--- config.mk ---
export PLATFORM = asap7
export DESIGN_NAME = lfsr_decrypt_seq_flat
export DESIGN_NICKNAME = d
export VERILOG_FILES = /design/src/rtl/lfsr_decrypt_seq_if.sv /design/src/rtl/lfsr_decrypt_seq.sv /design/src/flat_wrapper.sv
export SDC_FILE = /design/constraint.sdc
export NUM_CORES = 1
export LEC_CHECK = 0
export BUFFER_PORTS_ARGS = -buffer_cell BUFx3_ASAP7_75t_R
export CORE_ASPECT_RATIO = 0.9
export CORE_MARGIN = 1
export CORE_UTILIZATION = 45
export CORNER = BC
export DETAILED_ROUTE_END_ITERATION = 10
export PLACE_DENSITY = 0.66
export SLEW_MARGIN = 20
export SYNTH_ARGS = -nofsm -noshare
export SYNTH_HDL_FRONTEND = slang
export SYNTH_SLANG_ARGS = --single-unit
--- constraint.sdc ---
# times in ps, capacitances in fF
create_clock -name clk -period 300 [get_ports clk]
set_input_delay 90 -clock clk [delete_from_list [all_inputs] [get_ports clk]]
set_output_delay 90 -clock clk [all_outputs]
set_load 1 [all_outputs]
--- src/rtl/lfsr_decrypt_seq_if.sv ---
// DM-port and req/ack bundle between top_level and the decrypt sequencer.
// master: top_level side (drives req, mem_rdata); slave: the sequencer.
interface lfsr_decrypt_seq_if;
    logic       req;
    logic       ack;
    logic       busy;
    logic [6:0] mem_addr;
    logic       mem_wr_en;
    logic [7:0] mem_wdata;
    logic [7:0] mem_rdata;
    logic       err;
    logic [3:0] ptrn_idx;
    logic [6:0] par_err_cnt;

    modport master (
        output req,
        output mem_rdata,
        input  ack,
        input  busy,
        input  mem_addr,
        input  mem_wr_en,
        input  mem_wdata,
        input  err,
        input  ptrn_idx,
        input  par_err_cnt
    );

    modport slave (
        input  req,
        input  mem_rdata,
        output ack,
        output busy,
        output mem_addr,
        output mem_wr_en,
        output mem_wdata,
        output err,
        output ptrn_idx,
        output par_err_cnt
    );
endinterface

--- src/rtl/lfsr_decrypt_seq.sv ---
// Program-2 decrypt sequencer: recovers LFSR seed/taps from the space
// preamble at DM[ENC_BASE..], writes plaintext to DM[PLAIN_BASE..].
// Ports: clk, init (sync active-high reset), bus (slave modport):
//   req/ack handshake, busy, DM port (mem_addr, mem_wr_en, mem_wdata,
//   mem_rdata with 1-cycle read latency), err, ptrn_idx, par_err_cnt.
module lfsr_decrypt_seq #(
    parameter logic [6:0] ENC_BASE   = 7'd64,
    parameter logic [6:0] PLAIN_BASE = 7'd0,
    parameter int         MSG_LEN    = 64,
    parameter int         PROBE_LEN  = 10
) (
    input  logic              clk,
    input  logic              init,
    lfsr_decrypt_seq_if.slave bus
);

    typedef enum logic [2:0] {
        S_IDLE,
        S_LOAD,
        S_SEARCH,
        S_DEC_RD,
        S_DEC_WR,
        S_DONE
    } state_t;

    localparam logic [6:0] LAST_RD  = 7'(PROBE_LEN - 1);
    localparam logic [6:0] LOAD_END = 7'(PROBE_LEN);
    localparam logic [3:0] LAST_J   = 4'(PROBE_LEN - 1);
    localparam logic [3:0] LAST_K   = 4'd8;
    localparam logic [6:0] LAST_I   = 7'(MSG_LEN - 1);

    function automatic logic [6:0] f_tap(input logic [3:0] k);
        case (k)
            4'd0:    f_tap = 7'h60;
            4'd1:    f_tap = 7'h48;
            4'd2:    f_tap = 7'h78;
            4'd3:    f_tap = 7'h72;
            4'd4:    f_tap = 7'h6A;
            4'd5:    f_tap = 7'h69;
            4'd6:    f_tap = 7'h5C;
            4'd7:    f_tap = 7'h7E;
            4'd8:    f_tap = 7'h7B;
            default: f_tap = 7'h60;
        endcase
    endfunction

    function automatic logic [6:0] f_step(
        input logic [6:0] s,
        input logic [6:0] t
    );
        f_step = {s[5:0], ^(s & t)};
    endfunction

    state_t     r_state;
    logic       r_ack;
    logic       r_busy;
    logic       r_wr;
    logic       r_err;
    logic [3:0] r_idx;
    logic [6:0] r_par;
    logic [6:0] r_addr;
    logic [6:0] r_cnt;
    logic [3:0] r_j;
    logic [3:0] r_k;
    logic [6:0] r_s;
    logic [6:0] r_p [PROBE_LEN];

    logic [6:0] w_seed;
    logic [6:0] w_nxt_srch;
    logic [6:0] w_nxt_dec;
    logic [7:0] w_plain;
    logic       w_par_bad;

    // An all-zero seed would lock the LFSR at zero.
    assign w_seed     = (r_p[0] == 7'd0) ? 7'h01 : r_p[0];
    assign w_nxt_srch = f_step(r_s, f_tap(r_k));
    assign w_nxt_dec  = f_step(r_s, f_tap(r_idx));
    assign w_plain    = {1'b0, bus.mem_rdata[6:0] ^ r_s};
    assign w_par_bad  = bus.mem_rdata[7] != ^bus.mem_rdata[6:0];

    assign bus.ack         = r_ack;
    assign bus.busy        = r_busy;
    assign bus.mem_addr    = r_addr;
    assign bus.mem_wr_en   = r_wr;
    assign bus.err         = r_err;
    assign bus.ptrn_idx    = r_idx;
    assign bus.par_err_cnt = r_par;
    // Read data only arrives in DEC_WR, so write data follows it directly.
    assign bus.mem_wdata   = (r_state == S_DEC_WR) ? w_plain : 8'h00;

    always_ff @(posedge clk) begin
        if (init) begin
            r_state <= S_IDLE;
            r_ack   <= 1'b0;
            r_busy  <= 1'b0;
            r_wr    <= 1'b0;
            r_err   <= 1'b0;
            r_idx   <= 4'd0;
            r_par   <= 7'd0;
            r_addr  <= 7'd0;
            r_cnt   <= 7'd0;
            r_j     <= 4'd0;
            r_k     <= 4'd0;
            r_s     <= 7'd0;
        end else begin
            unique case (r_state)
                S_IDLE: begin
                    if (bus.req) begin
                        r_state <= S_LOAD;
                        r_busy  <= 1'b1;
                        r_err   <= 1'b0;
                        r_idx   <= 4'd0;
                        r_par   <= 7'd0;
                        r_addr  <= ENC_BASE;
                        r_cnt   <= 7'd0;
                        r_j     <= 4'd0;
                    end
                end
                S_LOAD: begin
                    // Reads issue on cnt 0..9, data lands on cnt 1..10.
                    if (r_cnt < LAST_RD)
                        r_addr <= ENC_BASE + r_cnt + 7'd1;
                    if (r_cnt != 7'd0) begin
                        r_p[r_j] <= bus.mem_rdata[6:0] ^ 7'h20;
                        r_j      <= r_j + 4'd1;
                    end
                    r_cnt <= r_cnt + 7'd1;
                    if (r_cnt == LOAD_END) begin
                        r_state <= S_SEARCH;
                        r_k     <= 4'd0;
                        r_j     <= 4'd1;
                        r_s     <= w_seed;
                    end
                end
                S_SEARCH: begin
                    if (w_nxt_srch == r_p[r_j]) begin
                        if (r_j == LAST_J) begin
                            r_idx   <= r_k;
                            r_state <= S_DEC_RD;
                            r_addr  <= ENC_BASE;
                            r_cnt   <= 7'd0;
                            r_s     <= w_seed;
                        end else begin
                            r_s <= w_nxt_srch;
                            r_j <= r_j + 4'd1;
                        end
                    end else if (r_k == LAST_K) begin
                        r_err   <= 1'b1;
                        r_ack   <= 1'b1;
                        r_busy  <= 1'b0;
                        r_state <= S_DONE;
                    end else begin
                        r_k <= r_k + 4'd1;
                        r_j <= 4'd1;
                        r_s <= w_seed;
                    end
                end
                S_DEC_RD: begin
                    r_state <= S_DEC_WR;
                    r_addr  <= PLAIN_BASE + r_cnt;
                    r_wr    <= 1'b1;
                end
                S_DEC_WR: begin
                    r_wr <= 1'b0;
                    r_s  <= w_nxt_dec;
                    if (w_par_bad && r_par != 7'h7F)
                        r_par <= r_par + 7'd1;
                    if (r_cnt == LAST_I) begin
                        r_state <= S_DONE;
                        r_ack   <= 1'b1;
                        r_busy  <= 1'b0;
                    end else begin
                        r_cnt   <= r_cnt + 7'd1;
                        r_addr  <= ENC_BASE + r_cnt + 7'd1;
                        r_state <= S_DEC_RD;
                    end
                end
                S_DONE: begin
                    if (!bus.req) begin
                        r_state <= S_IDLE;
                        r_ack   <= 1'b0;
                    end
                end
                default: r_state <= S_IDLE;
            endcase
        end
    end

endmodule

--- src/flat_wrapper.sv ---
// flat-port wrapper written by rule: the top's interface ports become plain ports
module lfsr_decrypt_seq_flat 
#(
    parameter logic [6:0] ENC_BASE   = 7'd64,
    parameter logic [6:0] PLAIN_BASE = 7'd0,
    parameter int         MSG_LEN    = 64,
    parameter int         PROBE_LEN  = 10
)
  (clk, init, bus_req, bus_mem_rdata, bus_ack, bus_busy, bus_mem_addr, bus_mem_wr_en, bus_mem_wdata, bus_err, bus_ptrn_idx, bus_par_err_cnt);
  lfsr_decrypt_seq_if bus_i ();
  input  logic clk;
  input  logic init;
  input wire logic [$bits(bus_i.req)-1:0] bus_req;
  input wire logic [$bits(bus_i.mem_rdata)-1:0] bus_mem_rdata;
  output wire logic [$bits(bus_i.ack)-1:0] bus_ack;
  output wire logic [$bits(bus_i.busy)-1:0] bus_busy;
  output wire logic [$bits(bus_i.mem_addr)-1:0] bus_mem_addr;
  output wire logic [$bits(bus_i.mem_wr_en)-1:0] bus_mem_wr_en;
  output wire logic [$bits(bus_i.mem_wdata)-1:0] bus_mem_wdata;
  output wire logic [$bits(bus_i.err)-1:0] bus_err;
  output wire logic [$bits(bus_i.ptrn_idx)-1:0] bus_ptrn_idx;
  output wire logic [$bits(bus_i.par_err_cnt)-1:0] bus_par_err_cnt;
  assign bus_i.req = bus_req;
  assign bus_i.mem_rdata = bus_mem_rdata;
  assign bus_ack = bus_i.ack;
  assign bus_busy = bus_i.busy;
  assign bus_mem_addr = bus_i.mem_addr;
  assign bus_mem_wr_en = bus_i.mem_wr_en;
  assign bus_mem_wdata = bus_i.mem_wdata;
  assign bus_err = bus_i.err;
  assign bus_ptrn_idx = bus_i.ptrn_idx;
  assign bus_par_err_cnt = bus_i.par_err_cnt;
  lfsr_decrypt_seq #(.ENC_BASE(ENC_BASE), .PLAIN_BASE(PLAIN_BASE), .MSG_LEN(MSG_LEN), .PROBE_LEN(PROBE_LEN)) u_core (.clk(clk), .init(init), .bus(bus_i));
endmodule
==> flow_summary.json, run 1 <==
{
  "ios": 41,
  "grt.total_usage_pct": 8.858,
  "yosys.cell_count.top_type": "NAND2x1",
  "synth_ff_type": "DFFHQNx1",
  "die-area_um2": 311.3,
  "wirelength_mm": 2.249,
  "synth-compound-area-share_pct": 23.63,
  "avgRoutedWirePerCell_um": 2.090,
  "fillCellCount": 1187,
  "rsz0062_at_grt": "true",
  "synth_fa_ha_area_share_pct": 0.1192,
  "fmax_mhz": 2963,
  "hold_start": "u_core.bus.mem_addr[0]",
  "num_rows": 54,
  "drt_first_pass_iters": 4,
  "cts_hold_buf": 0,
  "clk_pin_slew_worst_paths_ps": 13,
  "clock_latency_ps": 63,
  "ctsHtreeMaxLevel": 4,
  "final_hold_viol_count": 0,
  "viasPerCell": 7.259,
  "fin_util_pct": 53.60,
  "diodes": 0,
  "synth_cells": 867,
  "relSlewSlack_pct": 67.67,
  "synth_xor_area_share_pct": 5.761,
  "vdd_ir_drop_max_uv": 11160,
  "io_buffer_count": 39,
  "seq_area_um2": 38.81,
  "status": "complete, but fails checks",
  "violations": "setup timing",
  "worstSetupPathType": "register to register",
  "die_h_um": 16.84,
  "wl_m3_um": 976,
  "grt_max_degree": 31,
  "syn_nets": 878,
  "multi_input_area_um2": 64.09,
  "cp-start-kind": "register",
  "ant_nets": 0,
  "synthTopCellsByCount": "153 x NAND2x1, 133 x DFFHQNx1, 82 x OA21x2",
  "die_w_um": 18.49,
  "wl_m2_mm": 1.050,
  "cp-end-kind": "register",
  "finalWorstSetupSlack_ps": -37.47,
  "cts_inserted_buffers": 17,
  "place_ws_ps": -34.73,
  "syn_avg_cell_area_um2": 0.1270,
  "reg2reg_depth": 13,
  "grt-ovfl-total": 0,
  "area_growth_syn_to_layout_pct": 16.53,
  "hp-class": "register to register",
  "r2r_setup_slack_ps": -37,
  "netlist.area_leader.share_pct": 35.23,
  "drc": 0,
  "fin_skew_ps": 4.220,
  "tightest_slew_ps": 103.5,
  "slew_violations": 0,
  "cts_tree": "done",
  "place_congestion": 0.5815,
  "total_power_uw": 3243,
  "worst_ep_required_time_ps": 358,
  "syn_area_um2": 110.1,
  "core_area_um2": 239.3,
  "postLayoutCellArea_um2": 128.3,
  "arrival_ps": 396,
  "drive_above_1_share_pct": 41.84,
  "leakage_uw": 0.09038,
  "drt-initial-drc-count": 214,
  "hpwl_mm": 1.633,
  "yosys-top-cells-area": "DFFHQNx1 35%, NAND2x1 12%, OA21x2 7.6%",
  "synthDistinctLibCells": 41,
  "synth-simple-area-share_pct": 27.68,
  "max-cap-violations": 0,
  "min_path_cells": 1,
  "synth_comb_area_leader": "simple AND/OR/NAND/NOR gates",
  "post-route-period-util_pct": 112.5,
  "final_nets": 966,
  "setup_viol": 53,
  "hold_end": "u_core.bus.mem_addr[0]",
  "initial_core_util_pct": 46.00,
  "yosys.area.top_type": "DFFHQNx1",
  "m4_length_um": 183,
  "grt_pass1_wl_mm": 3.527,
  "yosysSeqAreaShare_pct": 35.23,
  "grt_pass1_vias": 6866,
  "ys.warnings.count": 1,
  "clockBufferDepth": 2,
  "root_buffer": "BUFx4",
  "synth-seq-cells": 133,
  "num_vias": 7811,
  "dpl_cell_area_um2": 119.8,
  "synthArstFlopShare_pct": 0,
  "critPathMaxFanout": 12,
  "clkSinkCount": 133,
  "power_density_mw_per_mm2": 25280,
  "fin_crit_ps": 337.5
}
## layout by cell type, fill, tap and decap left out, drive strengths merged, types with 6 or more instances in the layout
cell type  netlist  routed
AOI211          14      14
AO32             6       6
OA211           28      28
AOI21           12      12
XNOR2           36      36
BUF             60     153
OR2             22      22
OA21            82      82
NOR2            38      38
OR4             13      13
DFFHQN         133     133
AND4            10      10
AO33            12      12
AO221            6       6
AO21            55      55
OR3             36      36
AND2            34      34
AND3            17      17
INV             69      75
NAND2          153     153
## layout make-up
| class | count | share of cell area [%] |
|---|---|---|
| tie cells | 1 | 0.03409 |
| clock inverters | 8 | 0.9433 |
| inverters | 69 | 2.421 |
| well taps | 108 | 2.455 |
| flip-flops and latches | 133 | 30.25 |
| repair buffers | 129 | 9.649 |
| clock buffers | 24 | 4.285 |
| multi-input cells | 604 | 49.96 |
## how the worst max path moves through the flow
stage | slack [ps] | end
final | -37 | register
after floorplan | -37 | register
after CTS | -36 | u_core.bus.mem_addr[2]
after global placement | -34 | register
after global routing | -41 | register
after detailed placement | -35 | register
## timing repair
action | CTS | global route
gates cloned | 1 | 0
endpoints found under the setup margin | 52 | 60
pin swaps | 5 | 22
setup buffers | 5 | 3
gates resized for setup | 7 | 9
## critical path, cell delays in order (launching register included)
cell and delay, ps:
DFFHQNx2 54, INVx4 15, BUFx12f 17, NAND2x1 6, AO33x2 31, OA31x2 21
XOR2x2 26, AND5x2 37, BUFx3 18, AO21x1 14, XNOR2x2 29, AO21x1 21
OR4x1 27, OA21x2 13
## power by group
part           internal, uW  switching, uW
logic                   762            685
registers               853           88.0
clock network           542            313
## layer usage
layer  share of wire, %  vias to the layer above  global-route usage, %
M7                    0                        -                      0
M6                    0                        0                      0
M5                  1.7                        0                  1.904
M4                  8.1                       35                  1.911
M3                   43                      412                  15.37
M2                   47                     4254                  24.24
M1                    -                     3110                      -
## through the flow
stage | hold WS [ps] | TNS (ps) | std cells
2_1_floorplan | 39.02 | -713.3 | 867
3_3_place_gp | 40.29 | -1093 | 1035
3_5_place_dp | 40.05 | -1139 | 1035
4_1_cts | 40.84 | -1162 | 1073
5_1_grt | 41.17 | -1530 | 1076
6_report | 40.36 | -1252 | 1076
## cell families (layout without fill, tap and decap cells)
logic type | count (synthesis) | after routing
other | 1 | 1
adder cells (fa/ha/maj) | 1 | 1
AO/OA/AOI/OAI | 229 | 229
flip-flops | 133 | 133
buffers and inverters | 129 | 230
XOR/XNOR | 39 | 39
AND/OR/NAND/NOR | 335 | 335
Power figures use the tool's default switching activity.
==> run 2, diff against run 1 <==
CAP_MARGIN = 20   (was unset)
PLACE_DENSITY = unset   (was 0.66)
PLACE_DENSITY_LB_ADDON = 0.15   (was unset)
SETUP_SLACK_MARGIN = 20.0   (was unset)
==> run 2 against run 1 <==
Against the previous run: the run still ends with setup timing unresolved; via count increased by 3.6%; non-clock buffer count increased by 12; largest power group unchanged; wire length grew 9.2%.
==> flow_summary.json, run 2 (synthesized netlist as in run 1, its figures left out) <==
{
  "place_congestion": 0.5895,
  "seqPwrFrac_pct": 29.1,
  "arrival_ps": 399,
  "grt_max_degree": 22,
  "whs_ps": 40.68,
  "tightest_slew_ps": 101.6,
  "power_frac_comb_pct": 46.7,
  "clkSinkCount": 133,
  "fin_skew_ps": 9.746,
  "avgRoutedWirePerCell_um": 2.255,
  "num_rows": 54,
  "wirelength_mm": 2.456,
  "rsz0062_at_grt": "true",
  "final_hold_viol_count": 0,
  "clock_latency_ps": 68,
  "setup_viol": 54,
  "area_growth_syn_to_layout_pct": 18.47,
  "fmax_mhz": 2928,
  "num_vias": 8090,
  "clockBufferDepth": 2,
  "root_buffer": "BUFx4",
  "finalWorstSetupSlack_ps": -41.55,
  "post-route-period-util_pct": 113.8,
  "top_usage_layer": "M2",
  "ant_nets": 0,
  "violations": "setup timing",
  "m4_usage_pct": 2.511,
  "p_sw_share_pct": 35.13,
  "ios": 41,
  "drive_above_1_share_pct": 43.12,
  "hp-class": "register to register",
  "instances_no_fill": 1089,
  "worst_ep_required_time_ps": 358,
  "drt-initial-drc-count": 283,
  "final_nets": 979,
  "power_density_mw_per_mm2": 24750,
  "grt_pass1_wl_mm": 3.791,
  "cts_hold_buf": 0,
  "ctsHtreeMaxLevel": 4,
  "die_w_um": 18.49,
  "cp-end-kind": "register",
  "p_switching_uw": 1134,
  "grt_pass1_vias": 7283,
  "cts_inserted_buffers": 17,
  "r2r_setup_slack_ps": -42,
  "final_common_cell": "NAND2x1",
  "grt_util_m2_pct": 24.87,
  "slew_violations": 0,
  "fillCellCount": 1152,
  "status": "complete, but fails checks",
  "dp_cells": 1036,
  "io_buffer_count": 39,
  "die_h_um": 16.84,
  "grt.total_usage_pct": 9.565,
  "hpwl_mm": 1.798,
  "grt_use_m3_pct": 17.46,
  "die-area_um2": 311.3,
  "drt_first_pass_iters": 4,
  "fin_crit_ps": 341.5,
  "internal_power_uw": 2094,
  "relSlewSlack_pct": 68.25,
  "cp-start-kind": "register",
  "leakage_uw": 0.09312,
  "max-cap-violations": 0,
  "grt-ovfl-total": 0,
  "critPathMaxFanout": 9,
  "core_area_um2": 239.3,
  "cts_tree": "done",
  "worstSetupPathType": "register to register",
  "drc": 0,
  "viasPerCell": 7.429,
  "clk_pin_slew_worst_paths_ps": 13,
  "diodes": 0,
  "vdd_ir_drop_max_uv": 9664,
  "layout_common_cells": "145 x NAND2x1, 129 x DFFHQNx1, 115 x BUFx3, 82 x OA21x2, 64 x INVx1",
  "clock_power_share_pct": 24.3,
  "initial_core_util_pct": 46.00
}
[run 2: area by class of cell]
cell class / count / area, um2 / area share (%)
clock buffers: 21 / 4.476 / 3.432
clock inverters: 11 / 2.056 / 1.576
inverters: 69 / 3.149 / 2.414
multi-input cells: 604 / 64.55 / 49.49
flip-flops and latches: 133 / 38.84 / 29.78
well taps: 108 / 3.149 / 2.414
tie cells: 1 / 0.04374 / 0.03353
repair buffers: 141 / 14.08 / 10.80
repair inverters: 1 / 0.08748 / 0.06707
[run 2: timing repair]
action                     in CTS  in global routing
setup endpoints to repair      62                 62
setup buffers                   8                  8
resized for setup              29                 15
gates cloned                    5                  0
pin swaps                      31                 19
[run 2: path summary, 6_finish.rpt]
path                                from                     end  cells after the start
hold reg to reg   u_core.bus.mem_addr[2]  u_core.bus.mem_addr[2]                      1
hold / removal    u_core.bus.mem_addr[2]  u_core.bus.mem_addr[2]                      1
setup reg to reg                register                register                     14
setup / recovery                register                register                     14
[run 2: power groups by stage]
stage	combinational (uW)	sequential, uW	clock [uW]
5_1_grt	1560	944	810
6_report	1510	938	783
2_1_floorplan	1160	963	0
3_5_place_dp	1370	963	0
4_1_cts	1460	938	788
3_3_place_gp	1360	963	0
[run 2: through the flow]
stage	utilization (%)	instance area [um2]	worst slack (ps)	power [uW]	TNS [ps]
after floorplan	-	111.1	-37.07	2121	-713.8
after global placement	50.07	119.8	-37.32	2323	-1302
after detailed placement	50.07	119.8	-40.18	2334	-1407
after CTS	53.88	129.0	-33.65	3188	-1106
after global routing	54.50	130.4	-44.17	3315	-1715
final	54.50	130.4	-41.55	3228	-1437
[run 2: layer usage]
| metal | up-vias | routed length [um] |
|---|---|---|
| M7 | - | 0 |
| M5 | 2 | 43 |
| M1 | 3136 | - |
| M3 | 471 | 1100 |
| M2 | 4427 | 1083 |
| M6 | 0 | 1 |
| M4 | 54 | 228 |
[run 2: critical path, cell delays in order, from the launching register on]
cell and delay, ps:
DFFHQNx2 41, BUFx6f 21, INVx6 12, BUFx6f 17, NAND2x1 7, AO33x2 26, OA31x2 21, XNOR2x2 29
OR3x1 25, OR3x1 27, BUFx3 18, AO21x1 14, OA21x2 20, OA211x2 28, AO32x1 21
==> run 3, diff against run 2 <==
ABC_CLOCK_PERIOD_IN_PS = 350   (was unset)
clock period = 350 ps   (was 300 ps; I/O delays follow)
==> run 3 against run 2 <==
Against the previous run: the run still ends with setup timing unresolved; cell area decreased by 4.5%; clock power decreased by 18%; clock skew decreased by 3.1 ps; maximum frequency decreased by 3.1%; sequential share of layout area increased by 1.4 points.
==> flow_summary.json, run 3 (synthesized netlist as in run 1, its figures left out) <==
{
  "endpoint": "u_core.r_j[3]",
  "clock_power_share_pct": 24.2,
  "worst-path-buf-inv": 1,
  "place_congestion": 0.5824,
  "worst_ep_required_time_ps": 401,
  "drt-initial-drc-count": 186,
  "fmax_mhz": 2837,
  "hp-class": "register to register",
  "final_nets": 924,
  "clk_pin_slew_worst_paths_ps": 13,
  "cts_hold_buf": 0,
  "diodes": 0,
  "grt-ovfl-total": 0,
  "fillCellCount": 1172,
  "r2r_setup_slack_ps": -2,
  "clkSinkCount": 133,
  "layout_common_cells": "151 x NAND2x1, 132 x DFFHQNx1, 82 x OA21x2, 75 x BUFx3, 66 x INVx1",
  "die_h_um": 16.84,
  "core_area_um2": 239.3,
  "whs_ps": 40.71,
  "relSlewSlack_pct": 67.89,
  "crit_slowest_cell": "DFFHQNx2",
  "vdd_ir_drop_max_uv": 7742,
  "grt_max_degree": 24,
  "status": "complete, but fails checks",
  "power_frac_comb_pct": 44.5,
  "ant_nets": 0,
  "final_hold_viol_count": 0,
  "num_rows": 54,
  "root_buffer": "BUFx4",
  "num_vias": 7706,
  "cp-end-kind": "register",
  "cp-start-kind": "register",
  "internal_power_uw": 1686,
  "grt_pass1_vias": 7238,
  "clock_latency_ps": 66,
  "avgRoutedWirePerCell_um": 2.269,
  "worstSetupPathType": "register to register",
  "leakage_uw": 0.08509,
  "post-route-period-util_pct": 100.7,
  "ios": 41,
  "io_buffer_count": 39,
  "fin_crit_ps": 352.5,
  "rsz0062_at_grt": "true",
  "slew_violations": 0,
  "crit_cells": 12,
  "seqPwrFrac_pct": 31.3,
  "cts_inserted_buffers": 17,
  "crit_path_max_incr_delay_ps": 58,
  "wirelength_mm": 2.346,
  "cts_tree": "done",
  "power_density_mw_per_mm2": 21230,
  "critical_path.top_delay_family": "simple AND/OR/NAND/NOR gates",
  "fin_skew_ps": 6.676,
  "hpwl_mm": 1.726,
  "finalWorstSetupSlack_ps": -2.478,
  "instances_no_fill": 1034,
  "grt.total_usage_pct": 9.319,
  "regToRegEndpoint": "u_core.r_j[3]",
  "setup_viol": 5,
  "drive_above_1_share_pct": 38.12,
  "dp_cells": 987,
  "grt_pass1_wl_mm": 3.721,
  "p_sw_share_pct": 36.25,
  "max-cap-violations": 0,
  "die-area_um2": 311.3,
  "ctsHtreeMaxLevel": 4,
  "final_common_cell": "NAND2x1",
  "drt_first_pass_iters": 4,
  "arrival_ps": 403,
  "clockBufferDepth": 2,
  "reg2reg_depth": 12,
  "path_cells": "BUFx24, AND2x4, AO21x1, NAND2x1, OA31x2, XOR2x2, AND5x2, NAND2x1, AND3x2, OR3x2, AOI21x1, AO32x1",
  "initial_core_util_pct": 46.00,
  "critPathMaxFanout": 7,
  "drc": 0,
  "cpMostUsedCell": "NAND2x1",
  "die_w_um": 18.49,
  "viasPerCell": 7.453,
  "violations": "setup timing",
  "p_switching_uw": 958.7,
  "area_growth_syn_to_layout_pct": 13.14,
  "tightest_slew_ps": 102.8
}
[run 3: changes by cell type in the layout (fill, tap and decap cells not counted), moves of 3 or more]
cell and delta:
BUFx3 -40, BUFx6f -13, NAND2x1 +6, NAND2x2 -6, BUFx4f -5, BUFx12f -3, DFFHQNx1 +3, DFFHQNx2 -3
INVx6 -3
[run 3: per-layer routing]
metal	track usage, %	wire length [um]
M2	24.23	1022
M6	0	0
M5	1.656	34
M3	16.73	1042
M7	0	0
M4	3.036	245
[run 3: repair_timing]
item,in CTS,in global routing
endpoints found under the setup margin,43,46
pin swaps,6,18
setup buffers,10,1
gates cloned,4,0
resized for setup,14,3
[run 3: per-stage QoR]
step / setup slack (ps) / power [uW] / instance area [um2] / utilization, % / setup TNS [ps]
floorplan: 12.57 / 1792 / 110.2 / - / 0
global placement: -2.731 / 1936 / 114.8 / 47.95 / -5.393
finish: -2.478 / 2645 / 124.6 / 52.04 / -5.803
CTS: 3.080 / 2638 / 124.3 / 51.95 / 0
global route: -10.46 / 2723 / 124.6 / 52.04 / -173.0
detailed placement: -9.411 / 1939 / 114.8 / 47.95 / -79.28
[run 3: how the worst min path moves through the flow]
| stage | start | endpoint | slack [ps] | cells past startpoint |
|---|---|---|---|---|
| final | u_core.bus.mem_addr[0] | u_core.bus.mem_addr[0] | 41 | 1 |
| after global routing | u_core.bus.mem_addr[0] | u_core.bus.mem_addr[0] | 42 | 1 |
| after CTS | u_core.bus.mem_addr[1] | u_core.bus.mem_addr[1] | 41 | 1 |
| after detailed placement | u_core.bus.busy | u_core.bus.busy | 40 | 1 |
| after global placement | u_core.bus.mem_addr[5] | u_core.bus.mem_addr[5] | 40 | 1 |
| after floorplan | u_core.bus.mem_addr[6] | u_core.bus.mem_addr[6] | 39 | 1 |
[run 3: power groups by stage]
stage / Sequential (uW) / Clock (uW) / Combinational, uW
floorplan: 825 / 0 / 967
global placement: 843 / 0 / 1090
detailed placement: 843 / 0 / 1100
CTS: 826 / 646 / 1170
global route: 832 / 666 / 1230
finish: 827 / 640 / 1180
[run 3: layout make-up]
| class | count | area, um2 | area share [%] |
|---|---|---|---|
| multi-input cells | 604 | 63.66 | 51.11 |
| flip-flops and latches | 133 | 38.80 | 31.15 |
| repair buffers | 87 | 8.981 | 7.211 |
| clock buffers | 18 | 3.805 | 3.055 |
| well taps | 108 | 3.149 | 2.528 |
| inverters | 69 | 3.091 | 2.482 |
| clock inverters | 14 | 3.033 | 2.435 |
| tie cells | 1 | 0.04374 | 0.03512 |
